File: src/rtl/seg7_scan_2digit.sv
// Two-digit multiplexed common-anode 7-segment driver.
// Scans units then tens with optional all-off guard slots, double-buffers the
// BCD digits per frame, supports leading-zero blanking, whole-display blink and
// a dash glyph for nibbles above 9. All outputs are registered.
module seg7_scan_2digit #(
  parameter int REFRESH_DIV = 100000,
  parameter int GUARD_CYC   = 16,
  parameter int BLINK_DIV   = 250
) (
  input  logic       clk,
  input  logic       rst_n,
  input  logic [3:0] chuc,
  input  logic [3:0] donvi,
  input  logic       load,
  input  logic       lz_blank,
  input  logic       blink_en,
  output logic [1:0] an,
  output logic [6:0] seg,
  output logic       frame_st
);

  localparam int SLOT_MAX = (REFRESH_DIV > GUARD_CYC) ? REFRESH_DIV : GUARD_CYC;
  localparam int CW       = (SLOT_MAX > 1) ? $clog2(SLOT_MAX) : 1;
  localparam int FW       = (BLINK_DIV > 1) ? $clog2(BLINK_DIV) : 1;
  localparam logic [CW-1:0] REF_LAST = CW'(REFRESH_DIV - 1);
  localparam logic [CW-1:0] GRD_LAST = CW'((GUARD_CYC > 0) ? GUARD_CYC - 1 : 0);
  localparam logic [FW-1:0] BLK_LAST = FW'(BLINK_DIV - 1);

  typedef enum logic [1:0] {S_D0, S_G0, S_D1, S_G1} state_t;

  state_t        state, state_nx;
  logic [CW-1:0] cnt, cnt_nx;
  logic          armed;        // low only in the cycle(s) right after reset release
  logic          frame_nx;     // next cycle is the first cycle of a frame
  logic [3:0]    pend_tens, pend_units;
  logic          pend_lz;
  logic [3:0]    sh_tens, sh_units, sh_tens_nx, sh_units_nx;
  logic          sh_lz, sh_lz_nx;
  logic [FW-1:0] fcnt, fcnt_nx;
  logic          phase, phase_nx;
  logic [1:0]    an_nx;
  logic [6:0]    seg_nx;

  function automatic logic [6:0] glyph(input logic [3:0] d);
    logic [6:0] g;
    case (d)
      4'd0:    g = 7'h40;
      4'd1:    g = 7'h79;
      4'd2:    g = 7'h24;
      4'd3:    g = 7'h30;
      4'd4:    g = 7'h19;
      4'd5:    g = 7'h12;
      4'd6:    g = 7'h02;
      4'd7:    g = 7'h78;
      4'd8:    g = 7'h00;
      4'd9:    g = 7'h10;
      default: g = 7'h3F;  // dash for non-BCD nibbles
    endcase
    return g;
  endfunction

  // Next scan state, slot count, shadow digits, blink phase and output values.
  // The outputs are computed from the *next* state so that they change on the
  // same edge the FSM enters a state.
  always_comb begin
    // NOTE: every variable gets a default first so no path can infer a latch.
    state_nx    = state;
    cnt_nx      = cnt + CW'(1);
    frame_nx    = 1'b0;
    sh_tens_nx  = sh_tens;
    sh_units_nx = sh_units;
    sh_lz_nx    = sh_lz;
    fcnt_nx     = fcnt;
    phase_nx    = phase;
    an_nx       = 2'b11;
    seg_nx      = 7'h7F;

    if (!armed) begin
      // First edge after reset release opens frame 0 in S_D0.
      state_nx = S_D0;
      cnt_nx   = '0;
      frame_nx = 1'b1;
    end else begin
      case (state)
        S_D0: if (cnt == REF_LAST) begin
          cnt_nx   = '0;
          state_nx = (GUARD_CYC > 0) ? S_G0 : S_D1;
        end
        S_G0: if (cnt == GRD_LAST) begin
          cnt_nx   = '0;
          state_nx = S_D1;
        end
        S_D1: if (cnt == REF_LAST) begin
          cnt_nx = '0;
          if (GUARD_CYC > 0) begin
            state_nx = S_G1;
          end else begin
            state_nx = S_D0;
            frame_nx = 1'b1;
          end
        end
        S_G1: if (cnt == GRD_LAST) begin
          cnt_nx   = '0;
          state_nx = S_D0;
          frame_nx = 1'b1;
        end
        default: begin
          cnt_nx   = '0;
          state_nx = S_D0;
        end
      endcase

      // A frame just completed: advance the blink divider.
      if (frame_nx) begin
        if (fcnt == BLK_LAST) begin
          fcnt_nx  = '0;
          phase_nx = ~phase;
        end else begin
          fcnt_nx = fcnt + FW'(1);
        end
      end
    end

    // Frame start takes the pending digits; a load on that same edge is
    // forwarded so it is not lost behind the copy.
    if (frame_nx) begin
      sh_tens_nx  = load ? chuc     : pend_tens;
      sh_units_nx = load ? donvi    : pend_units;
      sh_lz_nx    = load ? lz_blank : pend_lz;
    end

    case (state_nx)
      S_D0: begin
        an_nx  = 2'b10;
        seg_nx = glyph(sh_units_nx);
      end
      S_D1: if (!(sh_lz_nx && sh_tens_nx == 4'd0)) begin
        an_nx  = 2'b01;
        seg_nx = glyph(sh_tens_nx);
      end
      default: ;
    endcase

    // Blink only gates the anodes; scan timing keeps running underneath.
    if (blink_en && phase_nx) an_nx = 2'b11;
  end

  // State, buffers and registered outputs.
  always_ff @(posedge clk or negedge rst_n) begin
    if (!rst_n) begin
      state      <= S_D0;
      cnt        <= '0;
      armed      <= 1'b0;
      pend_tens  <= '0;
      pend_units <= '0;
      pend_lz    <= 1'b0;
      sh_tens    <= '0;
      sh_units   <= '0;
      sh_lz      <= 1'b0;
      fcnt       <= '0;
      phase      <= 1'b0;
      an         <= 2'b11;
      seg        <= 7'h7F;
      frame_st   <= 1'b0;
    end else begin
      // NOTE: non-blocking assignments so every register samples pre-edge values.
      state    <= state_nx;
      cnt      <= cnt_nx;
      armed    <= 1'b1;
      sh_tens  <= sh_tens_nx;
      sh_units <= sh_units_nx;
      sh_lz    <= sh_lz_nx;
      fcnt     <= fcnt_nx;
      phase    <= phase_nx;
      an       <= an_nx;
      seg      <= seg_nx;
      frame_st <= frame_nx;
      if (load) begin
        pend_tens  <= chuc;
        pend_units <= donvi;
        pend_lz    <= lz_blank;
      end
    end
  end

endmodule
File: config.mk
export PLATFORM = ihp-sg13g2
export DESIGN_NAME = seg7_scan_2digit
export DESIGN_NICKNAME = d
export VERILOG_FILES = /design/src/rtl/seg7_scan_2digit.sv
export SDC_FILE = /design/constraint.sdc
export NUM_CORES = 1
export LEC_CHECK = 0
export BUFFER_PORTS_ARGS = -buffer_cell sg13g2_buf_2
export CORE_MARGIN = 20
export CORE_UTILIZATION = 40
export DETAILED_ROUTE_END_ITERATION = 8
export PLACE_DENSITY_LB_ADDON = 0.08
export SYNTH_ARGS = -nofsm -noshare
export SYNTH_HDL_FRONTEND = slang
export SYNTH_SLANG_ARGS = --single-unit
export TNS_END_PERCENT = 50
File: constraint.sdc
create_clock -name clk -period 4.6 [get_ports clk]
set_input_delay 0 -clock clk [delete_from_list [all_inputs] [get_ports clk]]
set_output_delay 0 -clock clk [all_outputs]
set_load 0.01 [all_outputs]
# Word level (Yosys, flattened, before mapping)
# Memory sizes are Yosys's and may differ from the RTL's.
# Index checks and enable logic that the tools add are counted.
op_classes:
  n_addsub: 2
  eq_ne: 7
  n_mux: 29
  n_bitwise: 1
  n_reduce_logical: 8
op_table:
  columns: ["op", "count"]
  rows:
  - ["17-bit 2-to-1 mux", 3]
  - ["17-bit one-hot mux with 2 select lines", 1]
  - ["17-bit by 1-bit adder with 17-bit output, second input constant", 1]
  - ["17-bit equality test, second input constant", 1]
  - ["17-bit by 4-bit equality test with 1-bit output, second input constant", 1]
  - ["4-bit 2-to-1 mux", 4]
  - ["2-bit 2-to-1 mux", 7]
  - ["7-bit one-hot mux with 2 select lines", 1]
  - ["1-bit 2-to-1 mux", 9]
  - ["8-bit by 1-bit adder with 8-bit output, second input constant", 1]
  - ["8-bit equality test, second input constant", 1]
  - ["8-bit 2-to-1 mux", 1]
  - ["2-bit one-hot mux with 4 select lines", 1]
  - ["7-bit 2-to-1 mux", 1]
  - ["2-bit equality test, second input constant", 3]
  - ["2-bit zero test", 2]
  - ["4-bit zero test", 1]
  - ["2-bit one-hot mux with 2 select lines", 1]
  - ["2-bit OR reduction", 2]
  - ["2-bit by 1-bit equality test with 1-bit output, second input constant", 1]
  - ["1-bit logical AND", 2]
  - ["2-bit AND reduction", 1]
  - ["1-bit NOT", 1]
totals:
  regBits: 57
  rom_bits: 224
  in_bits: 13
  output_inout_bits: 10
  n_memories: 2
memory_table:
  columns: ["memory", "words", "width", "read_ports", "rd_ports_with_merged_regs", "write_ports", "line", "rtl"]
  rows:
  - ["(name not given)", 16, 7, 1, 0, 0, "46", "case (d)"]
  - ["(name not given)", 16, 7, 1, 0, 0, "46", null]

# Depth between registers and ports, before layout
# Gate-level depths: netlist of run 1.
logic_depth:
  word_depth: 11
  mapped_depth: 9

# Worst setup path before layout of run 1
# OpenSTA, ideal clock, no wires.
synth_timing:
  kind: "reg2reg"
  startpoint: "reg cnt[0]"
  endpoint: "reg seg[5]"
  setup_time_ps: 117
  t_arrival_ps: 1469
  t_required_ps: 4483
  slack_ps: 3015
  stages_incl_launch_ff: 9
  path_buffers: 1
  path_cell_list: "dfrbpq_1 nand4_1 or4_1 o21ai_1 buf_2 mux2_1 a221oi_1 and3_1 a21o_1"
synth_between:
  elab_cells_between_ends: 23
  cone_classes: "eq/ne (3); mux (15); reduce/logical (3); memory (2)"
synth_lines:
  columns: ["item", "line", "rtl"]
  rows:
  - ["from (decl)", "32", "logic [CW-1:0] cnt, cnt_nx;"]
  - ["from (signal assigned)", "168", "cnt <= cnt_nx;"]
  - ["17-bit by 4-bit equality test with 1-bit output", "102", "S_G1: if (cnt == GRD_LAST) begin"]
  - ["1-bit 2-to-1 mux", "102", null]
  - ["1-bit 2-to-1 mux", "84", "case (state)"]
  - ["1-bit 2-to-1 mux (2 in series)", "78", "if (!armed) begin"]
  - ["4-bit 2-to-1 mux", "126", "if (frame_nx) begin"]
  - ["named net sh_units_nx[0]", "37", "logic [3:0] sh_tens, sh_units, sh_tens_nx, sh_units_nx;"]
  - ["memory 16 x 7 bit", null, null]
  - ["7-bit one-hot mux with 2 select lines", "132", "case (state_nx)"]
  - ["to (signal assigned)", "176", "seg <= seg_nx;"]
  - ["to (decl)", "18", "output logic [6:0] seg,"]
# The timed path passes the listed nets, and every way through them passes these cells. The select of a mux whose other input is x is not followed.
# A chain may end at the register's enable or synchronous reset.

# Final worst setup path of run 1
# Ends and elaborated chain as after synthesis.

==> impl_metrics.tcl, run 1 <==
set metrics [dict create \
    r2r_cells 9 \
    yosysSeqAreaShare 0.496 \
    rsz0062_at_grt "false" \
    antenna_found_initial 0 \
    final.setup_skew_ns 0.00627 \
    synthSimpleGateAreaFrac 0.194 \
    path_common_cell "buf_1" \
    critPathMaxStageDelay_ns 0.27 \
    postRouteAntennaNets 0 \
    period_share 0.442 \
    cp_slowest_cell "mux2_1" \
    timing.rr.end "seg[5]$_DFF_PN1_" \
    start_kind "register" \
    r2r-start "cnt[0]$_DFF_PN0_" \
    hold_end "pend_units[2]$_DFF_PN0_" \
    r2r_slack_ns 2.57 \
    nets 413 \
    root_buffer "buf_4" \
    synthTopCellsByArea "dfrbpq_1 50%, mux2_1 10%, nor2_1 4.8%" \
    layoutNonFillerInstCount 405 \
    ys_ff_latch 57 \
    wirelength_um 9440 \
    arrival_ns 2.25 \
    cts_tree "built" \
    syn_nets 349 \
    die_height_um 159 \
    drtIter0Drc 140 \
    fmax_mhz 492 \
    worstHoldStart "load" \
    relSlewSlack 0.843 \
    status "complete, but fails checks" \
    setup_viol 0 \
    leakage_nw 466 \
    grt_overflow 0 \
    yosysWarnings 1 \
    grt_pass1_vias 2634 \
    numCtsBuffers 17 \
    synth_ff_type "dfrbpq_1" \
    power.density_nw_per_um2 196 \
    syn_area_per_cell_um2 16.8 \
    hold_class "primary input to register" \
    synth_cells 336 \
    rows 30 \
    gp_congestion 0.478 \
    path_clk_slew_ns 0.03 \
    clk_latency_ns 0.33 \
    synth_comb_area_leader "simple AND/OR/NAND/NOR gates" \
    synth_xor_area_frac 0.0541 \
    synth-compound-area-share 0.104 \
    io_buffer_count 22 \
    fp.dieW_um 159 \
    drive_above_1_share 0.104 \
    hold_viol 0 \
    vias 2525 \
    drt-vias-per-instance 6.23 \
    worstSetupEndpointType "register" \
    grt_usage 0.0534 \
    violations "fanout limit" \
    drc_errors 0 \
    yosys.area.top_type_share 0.496 \
    crit_chain "nand4_1 > or4_1 > o21ai_1 > buf_1 > buf_1 > mux2_1 > a221oi_1 > and3_1 > a21o_1" \
    synth_common_cells "57 x dfrbpq_1, 37 x nor2_1, 32 x mux2_1" \
    fin_crit_ns 2.03 \
    synth_area_leader_cell "dfrbpq_1" \
    wl_per_cell_um 23.3 \
    grt_max_degree 17 \
    n_tap_cell 0 \
    fin_tns_setup_ns 0 \
    htreeDepth 4 \
    required_ns 4.81 \
    area_growth_pct 15.9 \
    firstDrtPassIters 4 \
    dp_hpwl_um 6870 \
    pin_count 23 \
    whs_path_depth 2 \
    peakVddDrop_mv 2.58 \
    max-cap-violations 0 \
    diodes 0 \
    syn_area_um2 5640 \
    yosysMostFrequentCell "dfrbpq_1" \
    synth.area.mux_share 0.103 \
    cts_setup_buffers 0 \
    core_um2 13400 \
    cts_max_path_buffers 2 \
    cts_sinks 57 \
    grt_pass1_wl_um 15500 \
    worst_pin_slew_ns 0.394 \
    path_max_fanout 8 \
    drv_fanout 1 \
    critPathKind "register to register" \
    initial_core_util 0.421 \
    dp.cells 369 \
    dieArea_um2 25200 \
    report.final.slew_viol_count 0 \
    synth.distinct_cells 32 \
]
[routing by layer]
layer	share of wire	vias up	global-route usage	wire length, µm
Metal4	0.022	0	0	210
Metal5	0	-	0	0
Metal2	0.50	1144	0.126	4740
Metal3	0.48	60	0.0916	4490
Metal1	-	1321	-	-
[area by class of cell]
type / instances / area (µm²)
fill: 773 / 6860
sequential: 57 / 2790
multi-input combinational: 236 / 2570
timing repair buffer: 60 / 584
clock buffer: 17 / 392
inverter: 27 / 147
clock inverter: 7 / 38.1
tie: 1 / 7.26
[layout by cell type (no fill, tap or decap), types with 10 or more instances in the layout]
cell type,count
mux2_1,32
inv_1,34
buf_2,22
nand2_1,21
xnor2_1,11
nor2_1,37
dlygate4sd3_1,12
xor2_1,10
a21oi_1,23
buf_1,26
o21ai_1,28
dfrbpq_1,57
buf_8,16
[worst max-delay path by stage]
stage	cells past startpoint	startpoint	end	slack (ns)
floorplan	8	cnt[0]$_DFF_PN0_	seg[5]$_DFF_PN1_	3.01
global placement	9	cnt[0]$_DFF_PN0_	seg[5]$_DFF_PN1_	2.63
detailed placement	9	cnt[0]$_DFF_PN0_	seg[5]$_DFF_PN1_	2.59
CTS	9	cnt[0]$_DFF_PN0_	seg[5]$_DFF_PN1_	2.58
global route	9	cnt[0]$_DFF_PN0_	seg[5]$_DFF_PN1_	2.40
finish	9	cnt[0]$_DFF_PN0_	seg[5]$_DFF_PN1_	2.57
[metrics by stage]
step	power (W)	utilization	cell area, µm²	hold slack, ns	worst slack [ns]
6_report	0.00128	0.488	6530	0.0259	2.57
3_3_place_gp	0.000860	0.441	5900	0.144	2.63
3_5_place_dp	0.000859	0.441	5900	0.153	2.59
4_1_cts	0.00129	0.488	6530	0.0204	2.58
5_1_grt	0.00133	0.488	6530	0.0366	2.40
2_1_floorplan	0.000812	-	5640	0.0689	3.01
[report_power, final]
| part | internal [W] | total, W | switching, W |
|---|---|---|---|
| clock | 0.000266 | 0.000419 | 0.000153 |
| sequential | 0.000705 | 0.000717 | 0.0000116 |
| combinational | 0.0000650 | 0.000144 | 0.0000788 |
[critical path: cells and delay by family (launching register included)]
kind / cells / cell delay [ns]
flops: 1 / 0.23
mux: 1 / 0.27
simple gates: 3 / 0.64
compound gates: 3 / 0.36
buf+inv: 2 / 0.42
[repair_timing]
action / CTS / global route
hold buffers: 12 / 0
gates resized for setup: 0 / 0
endpoints found under the hold margin: 14 / 0
[cells by family after synthesis]
| logic type | after synthesis |
|---|---|
| AND/OR/NAND/NOR | 122 |
| AO/OA/AOI/OAI | 61 |
| flip-flops | 57 |
| buffers and inverters | 42 |
| multiplexers | 32 |
| XOR/XNOR | 21 |
| other | 1 |
[state kept, by name, indices dropped and copies added (netlist names)]
name        count
sh_lz           1
phase           1
armed           1
cnt            17
state           2
an              2
pend_units      4
seg             7
pend_tens       4
fcnt            8
frame_st        1
sh_units        4
sh_tens         4
pend_lz         1
No activity file was read; power rests on OpenSTA's default activity.
==> run 2: changes to the inputs <==
--- a/config.mk
+++ b/config.mk
@@ -5,6 +5,7 @@
 export SDC_FILE = /design/constraint.sdc
 export NUM_CORES = 1
 export LEC_CHECK = 0
+export ABC_AREA = 1
 export BUFFER_PORTS_ARGS = -buffer_cell sg13g2_buf_2
 export CORE_MARGIN = 20
 export CORE_UTILIZATION = 40
==> constraint.sdc (replaced) <==
create_clock -name clk -period 2 [get_ports clk]
set_input_delay 0 -clock clk [delete_from_list [all_inputs] [get_ports clk]]
set_output_delay 0 -clock clk [all_outputs]
set_load 0.01 [all_outputs]
==> impl_metrics.tcl, run 2 <==
set metrics [dict create \
    setup_viol 0 \
    layoutNonFillerInstCount 406 \
    drive_above_1_share 0.135 \
    total_power_w 0.00275 \
    hold_viol 0 \
    cts_max_path_buffers 2 \
    diodes 0 \
    grt_usage 0.0520 \
    vias 2229 \
    yosysWarnings 1 \
    clk_latency_ns 0.34 \
    root_buffer "buf_4" \
    synthTopCellsByArea "dfrbpq_1 55%, nand2_1 7.6%, nor2_1 6.6%" \
    drc_errors 0 \
    gp_congestion 0.479 \
    reg_top3 "cnt x17, fcnt x8, seg x7" \
    peakVddDrop_mv 3.49 \
    cp_slowest_cell "dlygate4sd3_1" \
    die_height_um 152 \
    crit_chain "dlygate4sd3_1 > buf_2 > nand2b_1 > dlygate4sd3_1 > nand2b_1 > dlygate4sd3_1 > inv_1 > nand2_1 > o21ai_1 > nand4_1 > nand3b_1 > nand2_1" \
    io_buffer_count 22 \
    nets 414 \
    crit_family "buffers and inverters" \
    rows 29 \
    grt_pass1_wl_um 13500 \
    report.final.slew_viol_count 0 \
    gr-usage-metal4 0 \
    start_kind "primary input" \
    route.metal3.wl_um 3280 \
    final_common_cell "inv_1" \
    hold_class "primary input to register" \
    path_common_cell "dlygate4sd3_1" \
    synth_common_cells "57 x dfrbpq_1, 55 x inv_1, 53 x nand2_1" \
    initial_core_util 0.412 \
    drtIter0Drc 73 \
    nFillCells 743 \
    synth.distinct_cells 25 \
    multi_input_area_um2 1850 \
    fmax_mhz 603 \
    syn_area_um2 5050 \
    required_ns 2.22 \
    period_share 0.829 \
    yosys.area.top_type_share 0.553 \
    wl_metal2_um 4850 \
    fin_tns_setup_ns 0 \
    grtUsagemetal3 0.0748 \
    cp.buffers_inverters 5 \
    worst_pin_slew_ns 0.259 \
    cts_setup_buffers 0 \
    synth_ff_type "dfrbpq_1" \
    path_max_fanout 3 \
    power.density_nw_per_um2 462 \
    leakage_nw 421 \
    cts_sinks 57 \
    worstHoldStart "load" \
    cp-startpoint "donvi[0]" \
    metal4_length_um 53 \
    drv_fanout 1 \
    grt_pass1_vias 2266 \
    area_growth_pct 18.3 \
    rsz0062_at_grt "false" \
    htreeDepth 4 \
    synth_cells 333 \
    fp.dieW_um 152 \
    pin_count 23 \
    ys_ff_latch 57 \
    status "complete, but fails checks" \
    max-cap-violations 0 \
    numCtsBuffers 17 \
    largest_reg_flops 17 \
    final.setup_skew_ns 0.00307 \
    largest-register "cnt" \
    core_um2 12300 \
    critPathKind "primary input to register" \
    dp.cells 367 \
    wirelength_um 8190 \
    critPathMaxStageDelay_ns 0.40 \
    postRouteAntennaNets 0 \
    yosysSeqAreaShare 0.553 \
    wl_per_cell_um 20.2 \
    syn_area_per_cell_um2 15.2 \
    cts_tree "built" \
    drt-vias-per-instance 5.49 \
    grtUsagemetal2 0.141 \
    yosysMostFrequentCell "dfrbpq_1" \
    relSlewSlack 0.897 \
    r2r-start "cnt[0]$_DFF_PN0_" \
    mostFrequentLayoutCells "62 x inv_1, 57 x dfrbpq_1, 53 x nand2_1" \
    path_clk_slew_ns 0.03 \
    fin_crit_ns 1.66 \
    dieArea_um2 23200 \
    grt_max_degree 17 \
    cts_resized 0 \
    syn_nets 346 \
    ff_latch_area_um2 2790 \
    arrival_ns 1.87 \
    antenna_found_initial 0 \
    dp_hpwl_um 6040 \
    grt_overflow 0 \
    grt.busiest_layer "Metal2" \
    synth_area_leader_cell "dfrbpq_1" \
    violations "fanout limit" \
    worstSetupEndpointType "register" \
    firstDrtPassIters 4 \
    n_tap_cell 0 \
]
[run 2: cell types whose count changed in the layout (fill, tap and decap cells not counted), moves of 12 or more]
cell,before,now
o21ai_1,28,16
nand2_1,21,53
nand2b_1,8,20
inv_1,34,62
mux2_1,32,0
a21oi_1,23,10
[run 2: tightest hold or removal path, cell delays in order]
cell     delay (ns)
buf_2          0.08
buf_1          0.15
o21ai_1        0.12
inv_1          0.04
[run 2: cell families after synthesis]
| family | Yosys count | share of synthesized area |
|---|---|---|
| compound gates | 27 | 0.0496 |
| xor+xnor | 3 | 0.00863 |
| buf+inv | 63 | 0.0787 |
| flops | 57 | 0.553 |
| other cells | 1 | 0.00144 |
| simple gates | 182 | 0.308 |
[run 2: layer usage]
layer   part of all wire  up-vias
Metal1                 -     1240
Metal5                 0        -
Metal3              0.40       14
Metal4            0.0065        0
Metal2              0.59      975
[run 2: through the flow]
step / hold WS, ns / area, µm² / setup WS (ns) / utilization
2_1_floorplan: 0.0712 / 5050 / 0.630 / -
3_3_place_gp: 0.149 / 5290 / 0.415 / 0.432
3_5_place_dp: 0.143 / 5290 / 0.376 / 0.432
4_1_cts: 0.0835 / 5970 / 0.360 / 0.487
5_1_grt: 0.112 / 5970 / 0.168 / 0.487
6_report: 0.0884 / 5970 / 0.342 / 0.487
[run 2: report_power, final]
group | switching, W | internal [W]
registers | 0.0000117 | 0.00160
logic | 0.000109 | 0.0000811
clock network | 0.000344 | 0.000613
total | 0.000464 | 0.00229
[run 2: area by class of cell]
type | count | share of cell area
Sequential cell | 57 | 0.468
Multi-Input combinational cell | 212 | 0.310
Timing Repair Buffer | 55 | 0.0964
Clock buffer | 17 | 0.0657
Inverter | 57 | 0.0526
Clock inverter | 7 | 0.00638
Tie cell | 1 | 0.00122
[run 2: path summary, 6_finish.rpt]
| path | to | slack, ns | cells past startpoint |
|---|---|---|---|
| setup / recovery | seg[6]$_DFF_PN1_ | 0.34 | 12 |
| min in group asynchronous | seg[1]$_DFF_PN1_ | 0.27 | 2 |
| max in group asynchronous | cnt[11]$_DFF_PN0_ | 1.19 | 4 |
| hold reg to reg | cnt[0]$_DFF_PN0_ | 0.28 | 1 |
| setup reg to reg | seg[2]$_DFF_PN1_ | 0.38 | 13 |
| hold / removal | pend_lz$_DFF_PN0_ | 0.09 | 4 |
[run 2: repair_timing]
action / CTS / global route
setup endpoints to repair: 0 / 0
endpoints found under the hold margin: 17 / 0
hold buffers: 15 / 0
==> run 3: changes to the inputs <==
==> constraint.sdc (replaced) <==
create_clock -name clk -period 1.4 [get_ports clk]
set_input_delay 0 -clock clk [delete_from_list [all_inputs] [get_ports clk]]
set_output_delay 0 -clock clk [all_outputs]
set_load 0.01 [all_outputs]
==> impl_metrics.tcl, run 3 (synthesis gave the netlist of run 2 again) <==
set metrics [dict create \
    status "complete, but fails checks" \
    violations "fanout limit, setup timing" \
    worst_slack_ns -0.130 \
    drc_errors 0 \
    rsz0062_at_grt "true" \
    fin_crit_ns 1.53 \
    grt_pass1_wl_um 15000 \
    htreeDepth 4 \
    hold_viol 0 \
    postRouteAntennaNets 0 \
    pin_count 23 \
    grt_usage 0.0568 \
    io_buffer_count 22 \
    leakage_nw 380 \
    power.density_nw_per_um2 598 \
    largest-register "cnt" \
    report.final.slew_viol_count 0 \
    wl_per_cell_um 18.5 \
    cts_sinks 57 \
    path_clk_slew_ns 0.03 \
    vias 2487 \
    path_max_fanout 8 \
    area_growth_pct 32.9 \
    diodes 0 \
    holdWs_ns 0.0588 \
    core_um2 12300 \
    nets 493 \
    final.setup_skew_ns 0.00555 \
    cts_tree "built" \
    cts_max_path_buffers 2 \
    worst_pin_slew_ns 0.312 \
    antenna_found_initial 0 \
    largest_reg_flops 17 \
    fp.dieW_um 152 \
    reg_top3 "cnt x17, fcnt x8, seg x7" \
    gp_congestion 0.478 \
    critPathKind "register to register" \
    max-cap-violations 0 \
    n_tap_cell 0 \
    initial_core_util 0.412 \
    grt_overflow 0 \
    root_buffer "buf_4" \
    setup_viol 13 \
    dpl_worst_slack_ns -0.173 \
    dp_hpwl_um 6570 \
    wirelength_um 8970 \
    worstSetupEndpointType "register" \
    die_height_um 152 \
    relSlewSlack 0.875 \
    firstDrtPassIters 4 \
    grt_max_degree 17 \
    grt_pass1_vias 2600 \
    peakVddDrop_mv 9.73 \
    required_ns 1.61 \
    fin_tns_setup_ns -0.869 \
    drive_above_1_share 0.223 \
    drv_fanout 1 \
    drt-vias-per-instance 5.13 \
    numCtsBuffers 17 \
    arrival_ns 1.74 \
    mostFrequentLayoutCells "79 x buf_1, 60 x inv_1, 54 x dfrbpq_1" \
    hold_class "primary input to register" \
    period_share 1.09 \
    clk_latency_ns 0.33 \
    fmax_mhz 654 \
    rows 29 \
    final_common_cell "buf_1" \
    dieArea_um2 23200 \
    drtIter0Drc 103 \
    start_kind "register" \
]
## run 3: changes by cell type in the layout (fill, tap and decap cells not counted), moves of 2 or more
cell      change
buf_2        +17
inv_1         -2
dfrbpq_2      +3
nand2_2      +21
inv_2         +2
nand2_1      -21
nor2_2        +8
dfrbpq_1      -3
buf_1        +61
nor2_1        -8
## run 3: report_power, final
part / switching [W] / internal [W]
Combinational: 0.000186 / 0.000161
Sequential: 0.0000153 / 0.00228
Clock: 0.000497 / 0.000874
Total: 0.000698 / 0.00332
## run 3: layout make-up
class | count | area, µm²
tie cells | 1 | 7.26
fillers | 730 | 5550
clock buffers | 17 | 392
repair buffers | 134 | 1200
flip-flops and latches | 57 | 2800
clock inverters | 7 | 38.1
inverters | 57 | 318
multi-input cells | 212 | 1960
## run 3: repair_timing
action | 4_1_cts | 5_1_grt
setup buffers | 9 | 7
hold buffers | 15 | 0
pin swaps | 16 | 24
gates resized for setup | 25 | 24
cloned | 0 | 0
hold endpoints to repair | 15 | 0
setup endpoints to repair | 14 | 24
## run 3: metrics by stage
step	utilization	total power (W)	instance area (µm²)	std cells
2_1_floorplan	-	0.00247	5050	333
3_3_place_gp	0.470	0.00260	5760	430
3_5_place_dp	0.470	0.00260	5760	430
4_1_cts	0.538	0.00404	6590	478
5_1_grt	0.547	0.00416	6710	485
6_report	0.547	0.00401	6710	485
## run 3: worst max-delay path, cell delays in order, from the launching register on
cell	delay, ns
dfrbpq_1	0.18
nor2_2	0.07
nand3_1	0.12
nor2_2	0.07
nand4_1	0.15
nand2_2	0.14
buf_1	0.10
o21ai_1	0.16
buf_2	0.14
nor2_2	0.06
nand3_1	0.10
nand2_1	0.07
nand2_1	0.05
## run 3: path summary, 6_finish.rpt
path                                          start                      to  slack [ns]  cells past startpoint
worst min-delay path                           load  pend_tens[3]$_DFF_PN0_        0.06                      5
min in group asynchronous                     rst_n        seg[0]$_DFF_PN1_        0.25                      2
worst min register to register  fcnt[7]$_DFFE_PN0P_     fcnt[7]$_DFFE_PN0P_        0.30                      1
max in group asynchronous                     rst_n        cnt[5]$_DFF_PN0_        0.68                      4
worst max register to register     cnt[8]$_DFF_PN0_        seg[0]$_DFF_PN1_       -0.13                     12
worst max-delay path               cnt[8]$_DFF_PN0_        seg[0]$_DFF_PN1_       -0.13                     12
## run 3: per-layer routing
layer | up-vias | part of all wire | wire, µm | GRT usage
Metal1 | 1399 | - | - | -
Metal2 | 1070 | 0.59 | 5280 | 0.154
Metal3 | 18 | 0.40 | 3600 | 0.0813
Metal4 | 0 | 0.0088 | 79 | 0.000787
Metal5 | - | 0 | 0 | 0
